File: src/rtl/instr_fetch_unit.sv
// Instruction fetch unit for MiniMIPS: loadable program store, 6-bit PC sequencer, valid/ready issue port.
// Optional `IFU_ISSUE_COUNT_EN adds a saturating count of completed handshakes on issue_count.
module instr_fetch_unit #(
  parameter int         ADDR_W  = 6,
  parameter int         DEPTH   = 2**ADDR_W,
  parameter int         INSTR_W = 16,
  parameter logic [3:0] HALT_OP = 4'b1111
) (
  input  logic               clk,
  input  logic               reset,
  input  logic               load_en,
  input  logic [ADDR_W-1:0]  load_addr,
  input  logic [INSTR_W-1:0] load_data,
  input  logic               start,
  output logic [INSTR_W-1:0] instr,
  output logic               instr_valid,
  input  logic               instr_ready,
  input  logic               redirect_en,
  input  logic [ADDR_W-1:0]  redirect_pc,
  output logic [ADDR_W-1:0]  pc,
  output logic               busy,
  output logic               halted
`ifdef IFU_ISSUE_COUNT_EN
  ,output logic [15:0]       issue_count
`endif
);

  typedef enum logic [1:0] {S_IDLE, S_FETCH, S_ISSUE, S_HALT} state_t;

  state_t             r_state;
  state_t             w_state_nxt;
  logic [INSTR_W-1:0] r_mem [DEPTH];
  logic [INSTR_W-1:0] r_rd_dat;
  logic               r_rd_ok;
  logic [ADDR_W-1:0]  r_pc;
  logic [ADDR_W-1:0]  w_pc_nxt;
  logic [INSTR_W-1:0] r_instr;
  logic               r_instr_vld;

  logic w_busy;
  logic w_start_ok;
  logic w_redir;
  logic w_hs;
  logic w_is_halt;
  logic w_fetch_done;

  assign w_busy       = (r_state == S_FETCH) || (r_state == S_ISSUE);
  assign w_start_ok   = start && !w_busy;
  assign w_redir      = redirect_en && w_busy;
  assign w_hs         = (r_state == S_ISSUE) && r_instr_vld && instr_ready;
  assign w_is_halt    = (r_rd_dat[INSTR_W-1 -: 4] == HALT_OP);
  assign w_fetch_done = (r_state == S_FETCH) && r_rd_ok && !w_redir;

  // State register
  always_ff @(posedge clk or posedge reset) begin
    if (reset) r_state <= S_IDLE;
    else       r_state <= w_state_nxt;
  end

  // Next-state logic
  always_comb begin
    w_state_nxt = r_state;
    case (r_state)
      S_IDLE:  if (start) w_state_nxt = S_FETCH;
      S_FETCH: begin
        if (w_redir)      w_state_nxt = S_FETCH;
        else if (r_rd_ok) w_state_nxt = w_is_halt ? S_HALT : S_ISSUE;
      end
      S_ISSUE: if (w_redir || w_hs) w_state_nxt = S_FETCH;
      S_HALT:  if (start) w_state_nxt = S_FETCH;
      default: w_state_nxt = S_IDLE;
    endcase
  end

  // Output decode
  always_comb begin
    busy   = 1'b0;
    halted = 1'b0;
    case (r_state)
      S_FETCH, S_ISSUE: busy   = 1'b1;
      S_HALT:           halted = 1'b1;
      default: ;
    endcase
  end

  always_comb begin
    w_pc_nxt = r_pc;
    if (w_start_ok)   w_pc_nxt = '0;
    else if (w_redir) w_pc_nxt = redirect_pc;
    else if (w_hs)    w_pc_nxt = r_pc + ADDR_W'(1);
  end

  // Program store: no reset; the read port looks ahead at the next PC
  always_ff @(posedge clk) begin
    if (load_en && !w_busy) r_mem[load_addr] <= load_data;
    r_rd_dat <= r_mem[w_pc_nxt];
  end

  always_ff @(posedge clk or posedge reset) begin
    if (reset) begin
      r_pc        <= '0;
      r_rd_ok     <= 1'b0;
      r_instr     <= '0;
      r_instr_vld <= 1'b0;
    end else begin
      r_pc <= w_pc_nxt;
      // A load accepted alongside start may hit word 0 at the same edge as the
      // look-ahead read, so the first word after start is always re-read.
      r_rd_ok <= (w_state_nxt == S_FETCH) && !w_start_ok;
      if (w_fetch_done && !w_is_halt) begin
        r_instr     <= r_rd_dat;
        r_instr_vld <= 1'b1;
      end else if (w_hs || w_redir) begin
        r_instr_vld <= 1'b0;
      end
    end
  end

  assign instr       = r_instr;
  assign instr_valid = r_instr_vld;
  assign pc          = r_pc;

`ifdef IFU_ISSUE_COUNT_EN
  logic [15:0] r_issue_cnt;

  always_ff @(posedge clk or posedge reset) begin
    if (reset)                             r_issue_cnt <= '0;
    else if (w_start_ok)                   r_issue_cnt <= '0;
    else if (w_hs && r_issue_cnt != '1)    r_issue_cnt <= r_issue_cnt + 16'd1;
  end

  assign issue_count = r_issue_cnt;
`endif

endmodule

File: config.mk
export PLATFORM = asap7
export DESIGN_NAME = instr_fetch_unit
export DESIGN_NICKNAME = d
export VERILOG_FILES = /design/src/rtl/instr_fetch_unit.sv
export SDC_FILE = /design/constraint.sdc
export NUM_CORES = 1
export LEC_CHECK = 0
export BUFFER_PORTS_ARGS = -buffer_cell BUFx2_ASAP7_75t_R
export CAP_MARGIN = 20
export CORE_UTILIZATION = 40
export CORNER = WC
export CTS_CLUSTER_SIZE = 16
export DETAILED_ROUTE_END_ITERATION = 8
export MAX_ROUTING_LAYER = M5
export PLACE_DENSITY_LB_ADDON = 0.08
export SLEW_MARGIN = 15
export SYNTH_ARGS = -nofsm -noshare
export SYNTH_HDL_FRONTEND = slang
export SYNTH_SLANG_ARGS = --single-unit
File: constraint.sdc
# times in ps, capacitances in fF
create_clock -name clk -period 1470 [get_ports clk]
set_clock_uncertainty 15 [all_clocks]
set_input_delay 294 -clock clk [delete_from_list [all_inputs] [get_ports clk]]
set_output_delay 294 -clock clk [all_outputs]
set_load 2 [all_outputs]
==> flow_metrics.env, run 1 <==
export IMPL_crit_family="compound AO/OA/AOI/OAI gates"
export IMPL_setup_viol=0
export IMPL_path_common_cell="OA211x2"
export IMPL_layout_drive_gt1_share_pct=14.8
export IMPL_ant_nets=0
export IMPL_required_ps=1599
export IMPL_synthFlopType="DFFHQNx1"
export IMPL_firstDrtPassIters=4
export IMPL_grt_pass1_vias=40500
export IMPL_nets=5205
export IMPL_root_buffer="BUFx8"
export IMPL_hold_viol_final=0
export IMPL_power_density_mw_per_mm2=4330
export IMPL_final_common_cell="AO21x1"
export IMPL_grt_setup_unrepaired="no"
export IMPL_final_setup_tns_ps=0
export IMPL_slowest_stage="DFFASRHQNx1"
export IMPL_die_height_um=43.8
export IMPL_power_leakage_nw=8580
export IMPL_finalCriticalPeriod_ps=1063
export IMPL_vias=47200
export IMPL_port_buffers=58
export IMPL_overflow=0
export IMPL_drt_total_wl_um=18600
export IMPL_async_flop_share_pct=2.44
export IMPL_drt_iter0_markers=981
export IMPL_cp_max_fo=73
export IMPL_yosysTopAreaCellShare_pct=43.4
export IMPL_hpwl_um=11400
export IMPL_cap_viol_max_count=0
export IMPL_gr_usage_all_layers_pct=14.7
export IMPL_min_delay_path_class="reg2reg"
export IMPL_synth_area_um2=699
export IMPL_place_congestion=0.637
export IMPL_cts_tree="built"
export IMPL_layout_common_cells="AO21x1 (1192), DFFHQNx1 (1040), NOR2x1 (1036), AND3x1 (547), AND2x2 (213)"
export IMPL_fin_ws_ps=407
export IMPL_ioPinCount=59
export IMPL_synthTopCellsByArea="DFFHQNx1 (43%), AO21x1 (15%), NOR2x1 (13%), AND3x1 (6.8%), BUFx2 (5.2%)"
export IMPL_endpoint_kind="flip-flop"
export IMPL_core_area_mm2=0.00174
export IMPL_place_ws_ps=341
export IMPL_cp_cell_sequence="XNOR2x1, INVx4, NAND2x2, NAND2x1, OA21x2, INVx11, BUFx24, BUFx24, BUFx5, OA211x2, OR4x1, AND3x1, OA211x2, OA211x2"
export IMPL_yosys_warnings=1
export IMPL_worst_ir_drop_vdd_v=0.00146
export IMPL_htree_levels=3
export IMPL_start_util_pct=40.3
export IMPL_diodes=0
export IMPL_avgSynthCellArea_um2=0.129
export IMPL_drv_slew=0
export IMPL_ctsHoldBuffers=0
export IMPL_critical_path_arrival_ps=1192
export IMPL_max_slew_margin_pct=18.4
export IMPL_period_share_pct=72.3
export IMPL_wl_per_cell_um=3.34
export IMPL_postCtsSetupBuffers=0
export IMPL_status="finished clean"
export IMPL_crit_buf_inv=5
export IMPL_synth_top_area_cell="DFFHQNx1"
export IMPL_via_per_inst=8.47
export IMPL_synth_seq_cells=1066
export IMPL_cpPeakStageDelay_ps=141
export IMPL_area_growth_pct=1.95
export IMPL_clkTransAtPathRegs_ps=21
export IMPL_dieArea_mm2=0.00192
export IMPL_postSynthCellCount=5440
export IMPL_clock_path_buffers=3
export IMPL_drc=0
export IMPL_grt_pass1_wl_um=26400
export IMPL_synth_cell_type_count=40
export IMPL_clk_latency_ps=156
export IMPL_grt_max_degree=151
export IMPL_cts_buffers=76
export IMPL_rows=154
export IMPL_cts_sinks=1066
export IMPL_worstMarginPinSlew_ps=261
export IMPL_postCtsResizedCells=0
export IMPL_crit_type="reg2reg"
export IMPL_yosysSeqAreaShare_pct=44.8
export IMPL_cp_start_kind="flip-flop"
export IMPL_die_width_um=43.8
export IMPL_clock_fmax_ghz=0.941
==> metrics by stage <==
stage / cell area, um^2 / power (mW) / std cells / hold slack [ps] / util, %
floorplan: 700 / 2.39 / 5465 / 57.0 / -
detailed placement: 684 / 2.57 / 5464 / 77.5 / 39.4
global placement: 684 / 2.58 / 5464 / 78.0 / 39.4
finish: 713 / 3.09 / 5567 / 77.1 / 41.1
global route: 713 / 3.19 / 5567 / 79.6 / 41.1
CTS: 709 / 3.08 / 5552 / 74.3 / 40.9
==> cells in the mapped netlist, drive strengths merged, types with 22 or more instances <==
cell type	n
AOI21	22
OR2	67
BUF	548
NOR2	1036
OA21	29
AOI22	33
DFFASRHQN	26
OR3	52
OA211	154
AND2	213
AO21	1192
OR4	158
AND3	547
DFFHQN	1040
INV	104
NAND2	121
AND4	28
==> power by group <==
group	switching (mW)	total, mW	internal [mW]
Combinational	0.662	1.28	0.612
Clock	0.242	0.519	0.276
Sequential	0.162	1.29	1.12
Total	1.07	3.09	2.01
==> routing by layer <==
| metal | share of wire, % | GRT usage (%) | vias to the layer above | routed length, um |
|---|---|---|---|---|
| M1 | - | - | 17900 | - |
| M2 | 45 | 28.6 | 27300 | 8350 |
| M3 | 48 | 22.6 | 1764 | 8840 |
| M4 | 5.1 | 1.69 | 216 | 948 |
| M5 | 2.5 | 2.02 | 0 | 456 |
| M6 | 0 | - | 0 | 0 |
| M7 | 0 | - | - | 0 |
==> flip-flops by register name, indices dropped and copies added (netlist names) <==
name and cells:
pc 6, instr 16, r_rd_dat 16, r_state 2, r_mem 1024, instr_valid 1, r_rd_ok 1
==> path summary, 6_finish.rpt <==
check	from	end	slack, ps	cells past startpoint
max reg2reg	r_state[1]	r_rd_dat[10]	407	14
min	r_rd_dat[15]	instr[15]	77	1
min reg2reg	r_rd_dat[15]	instr[15]	77	1
min in group asynchronous	reset	instr[7]	194	3
max in group asynchronous	reset	pc[5]	1196	3
max	r_state[1]	r_rd_dat[10]	407	14
==> cell type report <==
type / instances / area, um^2
Clock buffer: 83 / 24.3
Clock inverter: 5 / 1.15
Fill cell: 8593 / 1020
Inverter: 104 / 4.96
Multi-Input combinational cell: 3721 / 340
Sequential cell: 1066 / 313
Tap cell: 386 / 11.3
Tie cell: 26 / 1.14
Timing Repair Buffer: 176 / 17.2
==> cells by family after synthesis <==
family          synth area share (%)
compound gates                  20.1
other cells                  0.00625
flops                           44.8
simple gates                    28.3
xor+xnor                       0.142
buf+inv                         6.63
(Power assumes the default switching activity.)
==> run 2, diff against run 1 <==
==> constraint.sdc (replaced) <==
# times in ps, capacitances in fF
create_clock -name clk -period 1078 [get_ports clk]
set_clock_uncertainty 15 [all_clocks]
set_input_delay 215.6 -clock clk [delete_from_list [all_inputs] [get_ports clk]]
set_output_delay 215.6 -clock clk [all_outputs]
set_load 2 [all_outputs]
==> run 2 against run 1 <==
  * Critical path depth fell by 2
  * Via count fell by 0.70%
  * Power rose by 36%
  * Final cell count rose by 0.59%
  * Largest cell class unchanged
  * First-iteration DRC count rose by 9.2%
  * Critical endpoint is now r_rd_dat[15]
==> flow_metrics.env, run 2 (same netlist as run 1, synthesis figures left out) <==
export IMPL_status="finished clean"
export IMPL_dp_cells=5498
export IMPL_regArea_um2=313
export IMPL_die_height_um=43.8
export IMPL_final_common_cell="AO21x1"
export IMPL_cts_tree="built"
export IMPL_grt_pass1_wl_um=26100
export IMPL_clk_latency_ps=157
export IMPL_cp_start_kind="flip-flop"
export IMPL_crit_start="r_state[1]"
export IMPL_cap_viol_max_count=0
export IMPL_power_leakage_nw=8630
export IMPL_max_slew_margin_pct=16.9
export IMPL_multi_input_area_um2=340
export IMPL_wl_per_cell_um=3.27
export IMPL_start_util_pct=40.3
export IMPL_cpPeakStageDelay_ps=139
export IMPL_critical_path_arrival_ps=1084
export IMPL_slowest_stage="DFFASRHQNx1"
export IMPL_postCtsResizedCells=0
export IMPL_clkTransAtPathRegs_ps=21
export IMPL_area_growth_pct=2.29
export IMPL_firstDrtPassIters=4
export IMPL_port_buffers=58
export IMPL_setup_viol=0
export IMPL_drv_slew=0
export IMPL_drt_iter0_markers=1071
export IMPL_design_area_um2=715
export IMPL_overflow=0
export IMPL_power_density_mw_per_mm2=5880
export IMPL_gr_usage_all_layers_pct=14.5
export IMPL_die_width_um=43.8
export IMPL_largest_register_ffs=1024
export IMPL_dieArea_mm2=0.00192
export IMPL_grt_pass1_vias=40500
export IMPL_cp_max_fo=83
export IMPL_min_from="r_rd_dat[15]"
export IMPL_placed_area_um2=687
export IMPL_grt_setup_unrepaired="no"
export IMPL_hpwl_um=11500
export IMPL_required_ps=1189
export IMPL_postCtsSetupBuffers=0
export IMPL_ctsHoldBuffers=0
export IMPL_fin_util_pct=41.2
export IMPL_crit_type="reg2reg"
export IMPL_period_share_pct=90.2
export IMPL_place_ws_ps=68.1
export IMPL_core_area_mm2=0.00174
export IMPL_layout_common_cells="AO21x1 (1192), DFFHQNx1 (1040), NOR2x1 (1036), AND3x1 (547), AND2x2 (213)"
export IMPL_fill_cells=8462
export IMPL_place_congestion=0.625
export IMPL_nets=5237
export IMPL_ant_nets=0
export IMPL_rows=154
export IMPL_clock_path_buffers=3
export IMPL_grt_max_degree=88
export IMPL_crit_buf_inv=3
export IMPL_worstMarginPinSlew_ps=266
export IMPL_ioPinCount=59
export IMPL_largest_register="r_mem"
export IMPL_finalCriticalPeriod_ps=972
export IMPL_crit_family="simple AND/OR/NAND/NOR gates"
export IMPL_vias=46800
export IMPL_fin_ws_ps=106
export IMPL_regToRegStartpoint="r_state[1]"
export IMPL_htree_levels=3
export IMPL_cts_buffers=76
export IMPL_drt_total_wl_um=18300
export IMPL_holdWs_ps=70.2
export IMPL_hold_viol_final=0
export IMPL_power_mw=4.21
export IMPL_cts_sinks=1066
export IMPL_layout_cells_non_filler=5600
export IMPL_min_delay_path_class="reg2reg"
export IMPL_worst_ir_drop_vdd_v=0.00213
export IMPL_endpoint_kind="flip-flop"
export IMPL_cp_cell_sequence="XNOR2x1, INVx4, NAND2x2, AO221x2, INVx13, BUFx6f, AND2x2, OR3x1, OA211x2, AOI21x1, AND3x1, OR4x1"
export IMPL_root_buffer="BUFx8"
export IMPL_clock_fmax_ghz=1.03
export IMPL_final_setup_tns_ps=0
export IMPL_layout_drive_gt1_share_pct=15.3
export IMPL_via_per_inst=8.36
export IMPL_diodes=0
export IMPL_drc=0
-- run 2: changes by cell type in the layout (fill, tap and decap cells not counted), moves of 3 or more --
cell / before / now
BUFx3: 29 / 54
BUFx6f: 11 / 23
BUFx12: 5 / 0
BUFx10: 2 / 6
BUFx2: 115 / 112
BUFx5: 13 / 16
-- run 2: cell type report --
cell class                      instances  area share [%]
Tie cell                               26           0.159
Clock buffer                           84            3.39
Sequential cell                      1066            43.8
Multi-Input combinational cell       3721            47.5
Inverter                              104           0.693
Tap cell                              386            1.57
Timing Repair Buffer                  208            2.74
Clock inverter                          5           0.167
-- run 2: worst reg2reg max path, stage by stage, from the launching register on --
cell         delay [ps]
DFFASRHQNx1         139
XNOR2x1              84
INVx4                31
NAND2x2              54
AO221x2             131
INVx13               72
BUFx6f              119
AND2x2               65
OR3x1                44
OA211x2              57
AOI21x1              20
AND3x1               68
OR4x1                44
-- run 2: power by group --
group | internal (mW) | total [mW] | switching [mW]
sequential | 1.53 | 1.76 | 0.224
clock | 0.376 | 0.707 | 0.331
combinational | 0.844 | 1.74 | 0.891
-- run 2: worst paths after layout --
kind	end	slack [ps]	cells after the start
setup / recovery	r_rd_dat[15]	106	12
hold reg to reg	instr[15]	70	1
min in group asynchronous	instr[3]	115	3
hold / removal	instr[15]	70	1
setup reg to reg	r_rd_dat[15]	106	12
max in group asynchronous	pc[3]	880	3
-- run 2: routing by layer --
| layer | share of wire (%) | up-vias | track usage [%] | wire length [um] |
|---|---|---|---|---|
| M7 | 0 | - | - | 0 |
| M6 | 0 | 0 | - | 0 |
| M5 | 2.3 | 0 | 2.12 | 423 |
| M4 | 5.8 | 186 | 1.85 | 1060 |
| M3 | 47 | 1913 | 22.4 | 8690 |
| M2 | 44 | 26800 | 28.0 | 8160 |
| M1 | - | 17900 | - | - |
